<file path="src/rtl/acc_seq_pkg.sv">
// Shared definitions for the accumulator micro-sequencer: opcodes, FSM states,
// the datapath control word and the entry-state helper.
package acc_seq_pkg;

    localparam int OP_W  = 3;
    localparam int CNT_W = 3;

    typedef logic [OP_W-1:0]  op_t;
    typedef logic [CNT_W-1:0] cnt_t;

    localparam op_t OP_NOP = 3'd0;
    localparam op_t OP_LDA = 3'd1;
    localparam op_t OP_LDB = 3'd2;
    localparam op_t OP_ADD = 3'd3;
    localparam op_t OP_SUB = 3'd4;
    localparam op_t OP_ACC = 3'd5;
    localparam op_t OP_OUT = 3'd6;
    localparam op_t OP_RSV = 3'd7;

    // SHOW keeps the accumulator on uo_out for this many cycles.
    localparam int SHOW_CYCLES = 2;

    typedef enum logic [2:0] {
        ST_IDLE,
        ST_SETTLE,
        ST_LOADA,
        ST_LOADB,
        ST_EXEC,
        ST_FLAG,
        ST_SHOW,
        ST_DONE
    } state_t;

    typedef struct packed {
        logic bus_sel;
        logic n_la;
        logic n_lb;
        logic ea;
        logic eu;
        logic sub;
    } ctrl_t;

    localparam int CTRL_W = $bits(ctrl_t);

    localparam ctrl_t CTRL_IDLE = '{
        bus_sel: 1'b1,
        n_la:    1'b1,
        n_lb:    1'b1,
        ea:      1'b0,
        eu:      1'b0,
        sub:     1'b0
    };

    // First state a freshly accepted command enters.
    function automatic state_t entry_state(input op_t op);
        state_t st;
        case (op)
            OP_LDA, OP_LDB, OP_ADD, OP_SUB: st = ST_SETTLE;
            OP_ACC:                         st = ST_EXEC;
            OP_OUT:                         st = ST_SHOW;
            default:                        st = ST_DONE;
        endcase
        return st;
    endfunction

    // ADD and SUB reuse the LDB path to fetch their operand before executing.
    function automatic logic is_arith_load(input op_t op);
        return (op == OP_ADD) || (op == OP_SUB);
    endfunction

endpackage

</file>
<file path="src/rtl/acc_seq_decode.sv">
// Combinational decode of the sequencer state into the datapath control word.
module acc_seq_decode
    import acc_seq_pkg::*;
(
    input  state_t state,
    input  op_t    op,
    output ctrl_t  ctrl
);

    // NOTE: every field gets its idle value before the case, so states that do
    // not touch a field cannot leave it unassigned and infer a latch.
    always_comb begin
        ctrl = CTRL_IDLE;
        unique case (state)
            ST_LOADA: ctrl.n_la = 1'b0;
            ST_LOADB: ctrl.n_lb = 1'b0;
            ST_EXEC: begin
                ctrl.eu   = 1'b1;
                ctrl.n_la = 1'b0;
                ctrl.sub  = (op == OP_SUB);
            end
            ST_SHOW:  ctrl.bus_sel = 1'b0;
            default:  ;
        endcase
    end

endmodule

</file>
<file path="src/rtl/accumulator_sequencer.sv">
// Micro-sequencer stepping single-word commands through fixed T-states to drive
// the adder/accumulator control pins and capture the ALU flags.
module accumulator_sequencer
    import acc_seq_pkg::*;
#(
    parameter int SETTLE_CYCLES = 1,
    parameter int OPW           = 3
) (
    input  logic           clk,
    input  logic           rst_n,
    input  logic           cmd_valid,
    input  logic [OPW-1:0] cmd_op,
    output logic           cmd_ready,
    input  logic           alu_cf,
    input  logic           alu_zf,
    output logic           bus_sel,
    output logic           n_la,
    output logic           n_lb,
    output logic           ea,
    output logic           eu,
    output logic           sub,
    output logic           busy,
    output logic           done,
    output logic           flag_c,
    output logic           flag_z,
    output logic           err
);

    localparam cnt_t SETTLE_LOAD = cnt_t'(SETTLE_CYCLES - 1);
    localparam cnt_t SHOW_LOAD   = cnt_t'(SHOW_CYCLES - 1);

    state_t state;
    state_t state_nxt;
    op_t    op_q;
    op_t    op_in;
    cnt_t   cnt;
    cnt_t   cnt_nxt;
    ctrl_t  ctrl;
    logic   accept;

    assign op_in     = op_t'(cmd_op);
    assign cmd_ready = rst_n && (state == ST_IDLE);
    assign accept    = cmd_valid && cmd_ready;

    always_comb begin
        state_nxt = state;
        cnt_nxt   = cnt;
        unique case (state)
            ST_IDLE: begin
                if (accept) begin
                    state_nxt = entry_state(op_in);
                    cnt_nxt   = (entry_state(op_in) == ST_SHOW) ? SHOW_LOAD : SETTLE_LOAD;
                end
            end
            ST_SETTLE: begin
                if (cnt == '0) begin
                    state_nxt = (op_q == OP_LDA) ? ST_LOADA : ST_LOADB;
                end else begin
                    cnt_nxt = cnt - 1'b1;
                end
            end
            ST_LOADA: state_nxt = ST_DONE;
            ST_LOADB: state_nxt = is_arith_load(op_q) ? ST_EXEC : ST_DONE;
            ST_EXEC:  state_nxt = ST_FLAG;
            ST_FLAG:  state_nxt = ST_DONE;
            ST_SHOW: begin
                if (cnt == '0) begin
                    state_nxt = ST_DONE;
                end else begin
                    cnt_nxt = cnt - 1'b1;
                end
            end
            ST_DONE:  state_nxt = ST_IDLE;
            default:  state_nxt = ST_IDLE;
        endcase
    end

    // NOTE: state registers use non-blocking assignments so every flop samples
    // the pre-edge values regardless of statement order.
    always_ff @(posedge clk) begin
        if (!rst_n) begin
            state  <= ST_IDLE;
            op_q   <= OP_NOP;
            cnt    <= '0;
            flag_c <= 1'b0;
            flag_z <= 1'b0;
        end else begin
            state <= state_nxt;
            cnt   <= cnt_nxt;
            if (accept) begin
                op_q <= op_in;
            end
            // The ALU registers its flags, so they reflect EXEC during FLAG.
            if (state == ST_FLAG) begin
                flag_c <= alu_cf;
                flag_z <= alu_zf;
            end
        end
    end

    acc_seq_decode u_decode (
        .state (state),
        .op    (op_q),
        .ctrl  (ctrl)
    );

    assign bus_sel = ctrl.bus_sel && rst_n;
    assign n_la    = ctrl.n_la;
    assign n_lb    = ctrl.n_lb;
    assign ea      = ctrl.ea;
    assign eu      = ctrl.eu;
    assign sub     = ctrl.sub;

    assign busy = (state != ST_IDLE);
    assign done = (state == ST_DONE);
    assign err  = done && (op_q == OP_RSV);

endmodule

</file>
<file path="config.mk">
export PLATFORM = ihp-sg13g2
export DESIGN_NAME = accumulator_sequencer
export DESIGN_NICKNAME = d
export VERILOG_FILES = /design/src/rtl/acc_seq_pkg.sv /design/src/rtl/acc_seq_decode.sv /design/src/rtl/accumulator_sequencer.sv
export SDC_FILE = /design/constraint.sdc
export NUM_CORES = 1
export LEC_CHECK = 0
export ABC_AREA = 1
export BUFFER_PORTS_ARGS = -buffer_cell sg13g2_buf_2
export CORE_AREA = 17 17 80 83
export CTS_BUF_LIST = sg13g2_buf_8
export DETAILED_ROUTE_END_ITERATION = 7
export DIE_AREA = 0 0 97 100
export GPL_TIMING_DRIVEN = 0
export PLACE_DENSITY = 0.66
export SETUP_SLACK_MARGIN = 0.5
export SLEW_MARGIN = 20
export SYNTH_ARGS = -nofsm -noshare
export SYNTH_HDL_FRONTEND = slang
export SYNTH_SLANG_ARGS = --single-unit
</file>
<file path="constraint.sdc">
create_clock -name clk -period 1.9 [get_ports clk]
set_clock_uncertainty 0.2 [all_clocks]
set_input_delay 0.095 -clock clk [delete_from_list [all_inputs] [get_ports clk]]
set_output_delay 0.095 -clock clk [all_outputs]
set_load 0.03 [all_outputs]
</file>
# Word level (Yosys, flattened, before mapping)
# Cells that the tools add are included.
[op_classes]
addsub = 1
eq_ne = 22
n_mux = 16
n_reduce_logical = 15
[ops]
columns = ["op", "n"]
rows = [
  ["$eq A3 B3 Y1 const B", 10],
  ["$pmux W3 S7", 1],
  ["$mux W3", 6],
  ["$eq A3 B2 Y1 const B", 5],
  ["$eq A3 B1 Y1 const B", 3],
  ["$pmux W3 S3", 1],
  ["$ne A2 B2 Y1 const B", 4],
  ["$logic_not A3 Y1", 2],
  ["$pmux W3 S2", 1],
  ["$reduce_and A3 Y1", 2],
  ["$reduce_or A2 Y1", 3],
  ["$mux W1", 5],
  ["$logic_and A1 B1 Y1", 4],
  ["$mux W2", 2],
  ["$reduce_or A4 Y1", 1],
  ["$reduce_bool A3 Y1", 1],
  ["$sub A3 B1 Y3 const B", 1],
  ["$reduce_bool A2 Y1", 1],
  ["$logic_or A1 B1 Y1", 1],
]
[word_totals]
regBits = 11
elab_cells = 59
output_inout_bits = 12

# Logic depth before layout (Yosys ltp)
# Gate-level depths: netlist of the first run.
[logic_depth]
word_depth = 9
mapped_depth = 9

# Modules after synthesis
# Synthesis of the first run repeated with hierarchy kept, for this count alone.
[unflattened]
hier_cells = 114
area_unflattened_um2 = 1395.2
[by_module_without_submodules]
columns = ["module", "instances", "cells_per_inst", "area_per_inst_um2"]
rows = [
  ["accumulator_sequencer", 1, 100, 1275.4],
  ["acc_seq_decode", 1, 14, 119.8],
]

# Least setup slack after synthesis of the first run
# OpenSTA, ideal clock, no wires.
[synth_timing]
path_type = "reg-to-output"
start = "reg state[2]"
end = "out sub"
path_slack_ps = 596
stages_incl_launch_ff = 4
arrival_ps = 1009
cell_sequence = "dfrbpq_1 -> inv_1 -> nor3_1 -> nor2b_1"
[synth_between]
elab_chain_len = 2
[synth_lines]
columns = ["element", "line_no", "rtl"]
rows = [
  ["start: declaration", "accumulator_sequencer.sv:32", "state_t state;"],
  ["start signal: assignment", "accumulator_sequencer.sv:88", "state <= state_nxt;"],
  ["$eq A3 B3 Y1", "acc_seq_decode.sv:14", "unique case (state)"],
  ["$mux W2", "acc_seq_decode.sv:14", ""],
  ["end: declaration", "accumulator_sequencer.sv:21", "output logic sub,"],
]
# Every way passes these cells.

# Worst setup path in the final report of the first run
[layout_timing]
start = "reg state[1]"
end = "reg cnt[0]"
[layout_between]
elab_chain_len = 5
word_cells_on_any_way = 11
cone_classes = "4 x eq/ne; 1 x mux; 6 x reduce/logical"
[layout_lines]
columns = ["element", "line_no", "rtl"]
rows = [
  ["$logic_not A3 Y1", "accumulator_sequencer.sv:42, accumulator_sequencer.sv:48", ""],
  ["$logic_and A1 B1 Y1", "accumulator_sequencer.sv:42", "assign cmd_ready = rst_n && (state == ST_IDLE);"],
  ["$logic_and A1 B1 Y1", "accumulator_sequencer.sv:43", "assign accept = cmd_valid && cmd_ready;"],
  ["$ne A2 B2 Y1 (no source line)", "n/a", ""],
  ["$reduce_and A3 Y1 (no source line)", "n/a", ""],
  ["end signal: assignment", "accumulator_sequencer.sv:89", "cnt <= cnt_nxt;"],
  ["end: declaration", "accumulator_sequencer.sv:36", "cnt_t cnt;"],
]
# Several ways; a longest one is shown, not always the timed one.
# A chain may end at the register's enable or synchronous reset.

==> impl_metrics.toml, run 1 <==
[logic_synthesis]
ys_warn_count = 1
synthDistinctLibCells = 21
synth_area_sq_um = 1408
netlist_instances = 114
yosysSeqAreaShare_pct = 38.27
ys_ff_latch = 11
postSynthAreaPerCell_sq_um = 12.35

[sta]
hold_viol_final = 0
fin_crit_ps = 1512
drv_slew = 0
max_freq_mhz = 661.3
post-route-period-util_pct = 79.59
drv_fanout = 0
setup_viol = 0
tightest_slew_ps = 198.4
tns_ps = 0
slew_headroom_pct = 92.09
holdWs_ps = 34.28
fin_ws_ps = 387.8
rsz0062_at_grt = "yes"

[clocking]
clk_latency_ps = 130
cts_root_buffer = "buf_8"
clock_sinks = 11
numCtsBuffers = 3
htree_levels = 1
cts_tree = "built"
path_clk_slew_ps = 30
cts_max_path_buffers = 2

[die]
die_area_sq_um = 9700
taps = 0
core_area_sq_um = 3774
num_rows = 16
fp.dieH_microns = 100
die_w_microns = 97
io_pins = 20
initial_core_util_pct = 37.31

[critical_path]
r2r_cells = 14
end_kind = "flip-flop"
cp-startpoint = "state[1]"
r2r-start = "state[1]"
worst_ep_required_time_ps = 1710
cp-start-kind = "flip-flop"
worstPathArrival_ps = 1320
cp_max_fo = 8
critPathKind = "flip-flop to flip-flop"

[global_route]
antenna_found_initial = 0
overflow = 0
grt_max_degree = 9
grt_pass1_wl_microns = 5076
grtUsageTotal_pct = 4.836
first_global_vias = 805

[placement]
dpl_worst_slack_ps = 258.4
gp_congestion = 0.4888
post-dp-hpwl_microns = 2102
place_inst = 146
io_buffers = 18

[layout]
fin_nets = 179
diodes = 0
multi_input_area_sq_um = 685.8
fin_cells = 170
drive_gt1_share_pct = 24.71
nFillCells = 219
layout_common_cells = "22 x inv_1, 22 x buf_2, 16 x nand3_1"
regArea_sq_um = 538.9
syn2layout_area_growth_pct = 48.20

[routing]
vias = 877
drc = 0
route.metal4.wl_microns = 219
drt_iter0_drc = 54
viasPerCell = 5.159
wl_metal3_microns = 1227
avgRoutedWirePerCell_microns = 18.40
route.antenna.remaining_nets = 0
drt_pass1_iterations = 4
drt_wl_total_microns = 3128
wl_metal2_microns = 1681

[worst_hold_path]
holdPathStages = 3
min_from = "rst_n"
hold_class = "input port to flip-flop"

[power_and_ir_drop]
p_per_area_nw_per_um2 = 636.3
leakagePower_uw = 0.1199
p_total_uw = 1328
ir_worst_vdd_mv = 7.118

[status]
status = "finished, final reports clean"

[flow_run]
drv_cap = 0
power breakdown:
part | switching [uW] | internal, uW | total (uW)
Clock | 62.0 | 118 | 180
Combinational | 366 | 362 | 728
Sequential | 26.8 | 392 | 419
path summary, 6_finish.rpt:
path	endpoint	slack, ps
max reg2reg	cnt[0]	390
min reg2reg	flag_z	80
max	cnt[0]	390
min	cnt[0]	30
cell families (layout without fill, tap and decap cells):
family,count (synthesis),count (layout),synth area share (%)
other,2,12,1.031
and+or+nand+nor,57,57,34.41
AOI/OAI and AO/OA,15,15,9.665
xor gates and xnor gates,3,3,3.093
buffers and inverters,26,72,13.53
DFF,11,11,38.27
routing by layer:
| metal | share of wire (%) | GRT usage [%] |
|---|---|---|
| Metal5 | 0 | 0 |
| Metal4 | 7.0 | 0 |
| Metal3 | 39 | 6.532 |
| Metal2 | 54 | 13.96 |
critical path, stage by stage, from the launching register on:
cell and delay (ps):
dfrbpq_1 180, buf_8 80, buf_16 70, nor3_2 100
buf_1 90, buf_1 70, buf_1 80, buf_2 80
buf_1 70, buf_1 70, buf_1 80, buf_2 80
a21oi_2 60, nand2_2 50, a21oi_2 50
cell usage after synthesis:
master | instances | share of area, %
tielo | 1 | 0.52
nor2_2 | 1 | 0.77
buf_1 | 1 | 0.52
o21ai_1 | 5 | 3.2
nor2b_1 | 4 | 2.6
xor2_1 | 1 | 1.0
nand3_1 | 16 | 10
inv_2 | 1 | 0.52
buf_4 | 1 | 1.0
nor4_1 | 1 | 0.77
nand2_2 | 3 | 2.3
a21oi_1 | 10 | 6.4
inv_1 | 21 | 8.1
xnor2_1 | 2 | 2.1
buf_8 | 2 | 3.4
nor2_1 | 14 | 7.2
nor3_2 | 1 | 1.2
nand2_1 | 13 | 6.7
tiehi | 1 | 0.52
nor3_1 | 4 | 2.6
dfrbpq_1 | 11 | 38
timing repair:
item                                   CTS  global route
gates resized for setup                 14             6
endpoints found under the hold margin    7             0
hold buffers                             7             0
pin swaps                                3             3
setup endpoints to repair                9             8
setup buffers                           10             3
final cells by class:
type / instances / share of cell area (%)
clock inverters: 1 / 0.2609
multi-input cells: 75 / 32.87
repair buffers: 42 / 24.35
tie cells: 12 / 4.174
flip-flops and latches: 11 / 25.83
plain buffers: 4 / 3.304
clock buffers: 3 / 3.391
inverters: 22 / 5.826
stage by stage:
| stage | util (%) | cell area, sq um |
|---|---|---|
| 2_1_floorplan | - | 1481 |
| 3_3_place_gp | 43.56 | 1644 |
| 3_5_place_dp | 44.33 | 1673 |
| 4_1_cts | 53.75 | 2029 |
| 5_1_grt | 55.29 | 2087 |
| 6_report | 55.29 | 2087 |
registers in the layout, summed over array words and instances, names as in the netlist:
| name | flops |
|---|---|
| cnt | 3 |
| flag_c | 1 |
| flag_z | 1 |
| op_q | 3 |
| state | 3 |
No activity file was read; power rests on OpenSTA's default activity.
==> run 2, diff against run 1 <==
==> constraint.sdc (replaced) <==
create_clock -name clk -period 1.4 [get_ports clk]
set_clock_uncertainty 0.2 [all_clocks]
set_input_delay 0.07 -clock clk [delete_from_list [all_inputs] [get_ports clk]]
set_output_delay 0.07 -clock clk [all_outputs]
set_load 0.03 [all_outputs]
==> run 2 against run 1 <==
The flow now finishes with violations (hold timing, setup timing). Hold slack lost 57 ps. Utilization grew 8.3 points. Global-route usage grew 0.28 points. Sequential share of layout area shrank 3.2 points. Final cell count grew 1.8%. Die area is the same. Highest routed layer unchanged. Maximum frequency grew 7.2%. Clock-buffer cell count is the same. Register-to-register slack lost 400 ps. Design area grew 15%. Critical endpoint unchanged. Largest power group unchanged. Critical path type unchanged.
==> impl_metrics.toml, run 2 (synthesis results as in run 1) <==
[clocking]
clock_sinks = 11
hold_buffers = 5
cts_root_buffer = "buf_8"
numCtsBuffers = 3
cts_tree = "built"
htree_levels = 1
clk_latency_ps = 130
cts_max_path_buffers = 2
path_clk_slew_ps = 30

[routing]
wl_metal2_microns = 2077
avgRoutedWirePerCell_microns = 19.27
wl_metal3_microns = 1191
drt_iter0_drc = 59
drc = 0
drt_pass1_iterations = 4
highest_layer = "Metal4"
drt_wl_total_microns = 3333
viasPerCell = 5.121
route.metal4.wl_microns = 65
vias = 886
route.antenna.remaining_nets = 0

[sta]
slew_headroom_pct = 93.90
rsz0062_at_grt = "yes"
drv_fanout = 0
max_freq_mhz = 708.7
holdWs_ps = -22.66
post-route-period-util_pct = 100.8
hold_viol_final = 6
setup_viol = 2
fin_crit_ps = 1411
tightest_slew_ps = 152.8
drv_slew = 0
fin_ws_ps = -11.05

[die]
io_pins = 20
initial_core_util_pct = 37.31
taps = 0
num_rows = 16
fp.dieH_microns = 100
die_area_sq_um = 9700
die_w_microns = 97
core_area_sq_um = 3774

[power_and_ir_drop]
p_sw_share_pct = 32.98
combinationalPowerShare_pct = 61.3
p_per_area_nw_per_um2 = 884.8
p_seq_share_pct = 27.4
p_total_uw = 2124
p_switching_uw = 700.4
leakagePower_uw = 0.1098
power_frac_clock_pct = 11.4
ir_worst_vdd_mv = 7.253
p_int_uw = 1424

[critical_path]
worstPathArrival_ps = 1210
r2r-start = "state[1]"
critPathKind = "flip-flop to flip-flop"
end_kind = "flip-flop"
cpMaxStageDelayCell = "dfrbpq_2"
worst_ep_required_time_ps = 1200
reg2reg_to = "cnt[0]"
path_cells = "buf_8 -> buf_16 -> buf_1 -> buf_8 -> nor2_2 -> nand2_1 -> a21oi_1 -> nor2_2 -> inv_2 -> nand2_2 -> a21oi_2"
cp_max_fo = 6
slowest_delay_ps = 180
cp-start-kind = "flip-flop"
r2r_cells = 11
reg2reg_setup_slack_ps = -10

[layout]
top_regs = "cnt (3), op_q (3), state (3)"
fin_cells = 173
final_common_cell = "inv_1"
fin_util_pct = 63.61
fin_nets = 182
syn2layout_area_growth_pct = 70.49
nFillCells = 195
drive_gt1_share_pct = 40.46
diodes = 0
stdcell_area_sq_um = 2400
layout_common_cells = "18 x inv_1, 16 x buf_8, 16 x nand3_1, 16 x buf_2, 11 x tiehi"

[placement]
place_area_sq_um = 1715
place_inst = 146
gp_congestion = 0.4750
io_buffers = 18
post-dp-hpwl_microns = 2214

[worst_hold_path]
min_from = "rst_n"
holdPathEnd = "flag_c"
holdPathStages = 3
hold_class = "input port to flip-flop"

[global_route]
grt_pass1_wl_microns = 5292
grt_max_degree = 9
overflow = 0
first_global_vias = 831
grtUsageTotal_pct = 5.115
antenna_found_initial = 0

[status]
status = "complete, but fails checks"
violations = "hold timing, setup timing"

[flow_run]
drv_cap = 0
==> run 2: cell types whose count changed in the layout (fill, tap and decap cells not counted), moves of 5 or more <==
| cell | change |
|---|---|
| buf_8 | +10 |
| nand2_2 | +5 |
| buf_2 | -6 |
| nor2_2 | +6 |
| nor2_1 | -6 |
| nand2_1 | -5 |
==> run 2: critical path, delay by kind of cell, from the launching register on <==
kind | cells | cell delay [ps]
simple gates | 4 | 330
buf+inv | 5 | 360
compound gates | 2 | 220
flops | 1 | 180
==> run 2: through the flow <==
stage               worst slack (ps)  setup TNS, ps
finish                        -11.05         -16.32
global placement               92.96              0
CTS                            22.35              0
floorplan                      194.5              0
detailed placement            -253.7          -1411
global route                  -64.92         -341.6
==> run 2: how the worst max path moves through the flow <==
stage,slack [ps],from,to
floorplan,190,state[0],state[1]
global placement,90,state[0],state[1]
CTS,20,state[0],cnt[0]
finish,-10,state[1],cnt[0]
detailed placement,-250,state[1],state[2]
global route,-60,state[1],state[2]
==> run 2: per-layer routing <==
layer / track usage [%] / vias up
Metal3: 6.077 / 11
Metal1: - / 471
Metal5: 0 / -
Metal4: 0 / 0
Metal2: 15.93 / 404
==> run 2: timing repair <==
item | CTS | global route
hold endpoints to repair | 7 | 4
cloned | 0 | 0
setup buffers | 11 | 7
pin swaps | 7 | 11
gates resized for setup | 35 | 25
setup endpoints to repair | 20 | 20
==> run 2: power groups by stage <==
stage	clock network (uW)	logic (uW)	registers, uW
2_1_floorplan	0	521	577
3_3_place_gp	0	665	575
3_5_place_dp	0	700	581
4_1_cts	248	1040	578
5_1_grt	259	1400	590
6_report	241	1300	581
==> run 2: final cells by class <==
| cell class | instances | area [sq um] | share of cell area (%) |
|---|---|---|---|
| Tie cell | 12 | 87.09 | 3.628 |
| Buffer | 4 | 68.95 | 2.872 |
| Inverter | 22 | 132.5 | 5.518 |
| Multi-Input combinational cell | 75 | 758.4 | 31.59 |
| Clock inverter | 1 | 5.443 | 0.2268 |
| Sequential cell | 11 | 544.3 | 22.68 |
| Timing Repair Buffer | 45 | 733.0 | 30.54 |
| Clock buffer | 3 | 70.76 | 2.948 |
==> run 3, diff against run 2 <==
--- a/config.mk
+++ b/config.mk
@@ -7,10 +7,10 @@
 export LEC_CHECK = 0
 export ABC_AREA = 1
 export BUFFER_PORTS_ARGS = -buffer_cell sg13g2_buf_2
-export CORE_AREA = 17 17 80 83
+export CORE_AREA = 18 18 81 84
 export CTS_BUF_LIST = sg13g2_buf_8
 export DETAILED_ROUTE_END_ITERATION = 7
-export DIE_AREA = 0 0 97 100
+export DIE_AREA = 0 0 99 102
 export GPL_TIMING_DRIVEN = 0
 export PLACE_DENSITY = 0.66
 export SETUP_SLACK_MARGIN = 0.5
==> run 3 against run 2 <==
The run ends with hold timing unresolved. Total power fell by 7.2%. Maximum frequency rose by 5.0%. Hold slack got worse by 8.7 ps. Die area rose by 4.1%. Clock power barely moved. Combinational power fell by 12%. Register-to-register slack improved by 70 ps. Worst setup slack improved by 67 ps.
==> impl_metrics.toml, run 3 (synthesis results as in run 1) <==
[routing]
route.metal4.wl_microns = 130
vias = 839
wl_metal2_microns = 1851
route.antenna.remaining_nets = 0
viasPerCell = 4.964
drt_iter0_drc = 31
wl_metal3_microns = 1174
drt_wl_total_microns = 3156
drt_pass1_iterations = 4
drc = 0
avgRoutedWirePerCell_microns = 18.67

[critical_path]
path_cells = "buf_8 -> buf_16 -> nor3_2 -> buf_2 -> nand3_1 -> buf_4 -> buf_8 -> nand2_2 -> nand2_2 -> nand2_2 -> nand2_2 -> nor2_2"
end_kind = "flip-flop"
crit_path_frequent_cell = "nand2_2"
worstPathArrival_ps = 1150
worst_ep_required_time_ps = 1210
reg2reg_setup_slack_ps = 60
reg2reg_to = "state[2]"
r2r_cells = 12
cpLargestDelayFamily = "buffers and inverters"
critPathKind = "flip-flop to flip-flop"
cpMaxStageDelayCell = "dfrbpq_1"
cp-start-kind = "flip-flop"
cp_max_fo = 4
slowest_delay_ps = 180
crit_buf_inv = 5
r2r-start = "state[0]"

[clocking]
clock_sinks = 11
hold_buffers = 5
cts_max_path_buffers = 2
htree_levels = 1
cts_root_buffer = "buf_8"
numCtsBuffers = 3
path_clk_slew_ps = 30
clk_latency_ps = 130
cts_tree = "built"

[sta]
slew_headroom_pct = 93.36
post-route-period-util_pct = 96.01
tns_ps = 0
rsz0062_at_grt = "yes"
hold_viol_final = 7
fin_crit_ps = 1344
max_freq_mhz = 744.0
drv_slew = 0
setup_viol = 0
fin_ws_ps = 55.92
drv_fanout = 0
tightest_slew_ps = 166.4
holdWs_ps = -31.32

[die]
taps = 0
die_w_microns = 99
num_rows = 17
die_area_sq_um = 10100
initial_core_util_pct = 35.11
fp.dieH_microns = 102
core_area_sq_um = 4010
io_pins = 20

[layout]
final_common_cell = "inv_1"
fin_util_pct = 57.10
syn2layout_area_growth_pct = 62.63
regArea_sq_um = 542.5
fin_nets = 178
drive_gt1_share_pct = 38.46
nFillCells = 239
diodes = 0
multi_input_area_sq_um = 760.2
layout_common_cells = "18 x inv_1, 17 x buf_2, 16 x nand3_1"
top_regs = "cnt (3), op_q (3), state (3)"

[placement]
dpl_worst_slack_ps = -241.4
post-dp-hpwl_microns = 2121
gp_congestion = 0.4847
io_buffers = 18

[worst_hold_path]
hold_class = "input port to flip-flop"
min_from = "rst_n"
holdPathStages = 3
holdPathEnd = "flag_z"

[global_route]
grtUsageTotal_pct = 4.516
grt_pass1_wl_microns = 4932
overflow = 0
first_global_vias = 829
grt_max_degree = 9
antenna_found_initial = 0

[power_and_ir_drop]
ir_worst_vdd_mv = 8.085
p_per_area_nw_per_um2 = 861.0
leakagePower_uw = 0.1240

[flow_run]
drv_cap = 0

[status]
status = "complete, but fails checks"
violations = "hold timing"
run 3: how the worst max path moves through the flow:
stage,end,from,cells past startpoint
floorplan,state[1],state[0],9
global placement,state[1],state[0],9
detailed placement,state[1],state[1],12
CTS,state[2],state[0],12
global route,cnt[0],state[0],11
finish,state[2],state[0],12
run 3: worst min-delay path, stage by stage:
cell	delay, ps
buf_2	110
o21ai_1	50
a21oi_1	30
run 3: layout make-up:
class | count | area share (%)
multi-input combinational | 75 | 33.20
timing repair buffer | 41 | 27.02
sequential | 11 | 23.69
inverter | 22 | 5.943
tie | 12 | 3.803
clock buffer | 3 | 3.090
buffer | 4 | 3.011
clock inverter | 1 | 0.2377
run 3: through the flow:
stage               power [uW]  area, sq um  std cells
floorplan                 1097         1522        124
global placement          1240         1686        142
detailed placement        1275         1715        146
CTS                       1856         2174        166
global route              2086         2290        169
finish                    1971         2290        169
run 3: timing repair:
| action | 4_1_cts | 5_1_grt |
|---|---|---|
| cloned | 0 | 0 |
| gates resized for setup | 37 | 13 |
| pin swaps | 9 | 6 |
| setup buffers | 11 | 3 |
| endpoints found under the hold margin | 7 | 4 |
| setup endpoints to repair | 20 | 20 |
run 3: report_power, final:
part	internal, uW	switching (uW)
logic	610	543
registers	537	38.6
clock network	160	83.4
run 3: metal layers:
layer	share of wire (%)	GRT usage, %	vias to the layer above
Metal5	0	0	-
Metal4	4.1	0	0
Metal3	37	5.834	21
Metal2	59	12.98	355
Metal1	-	-	463
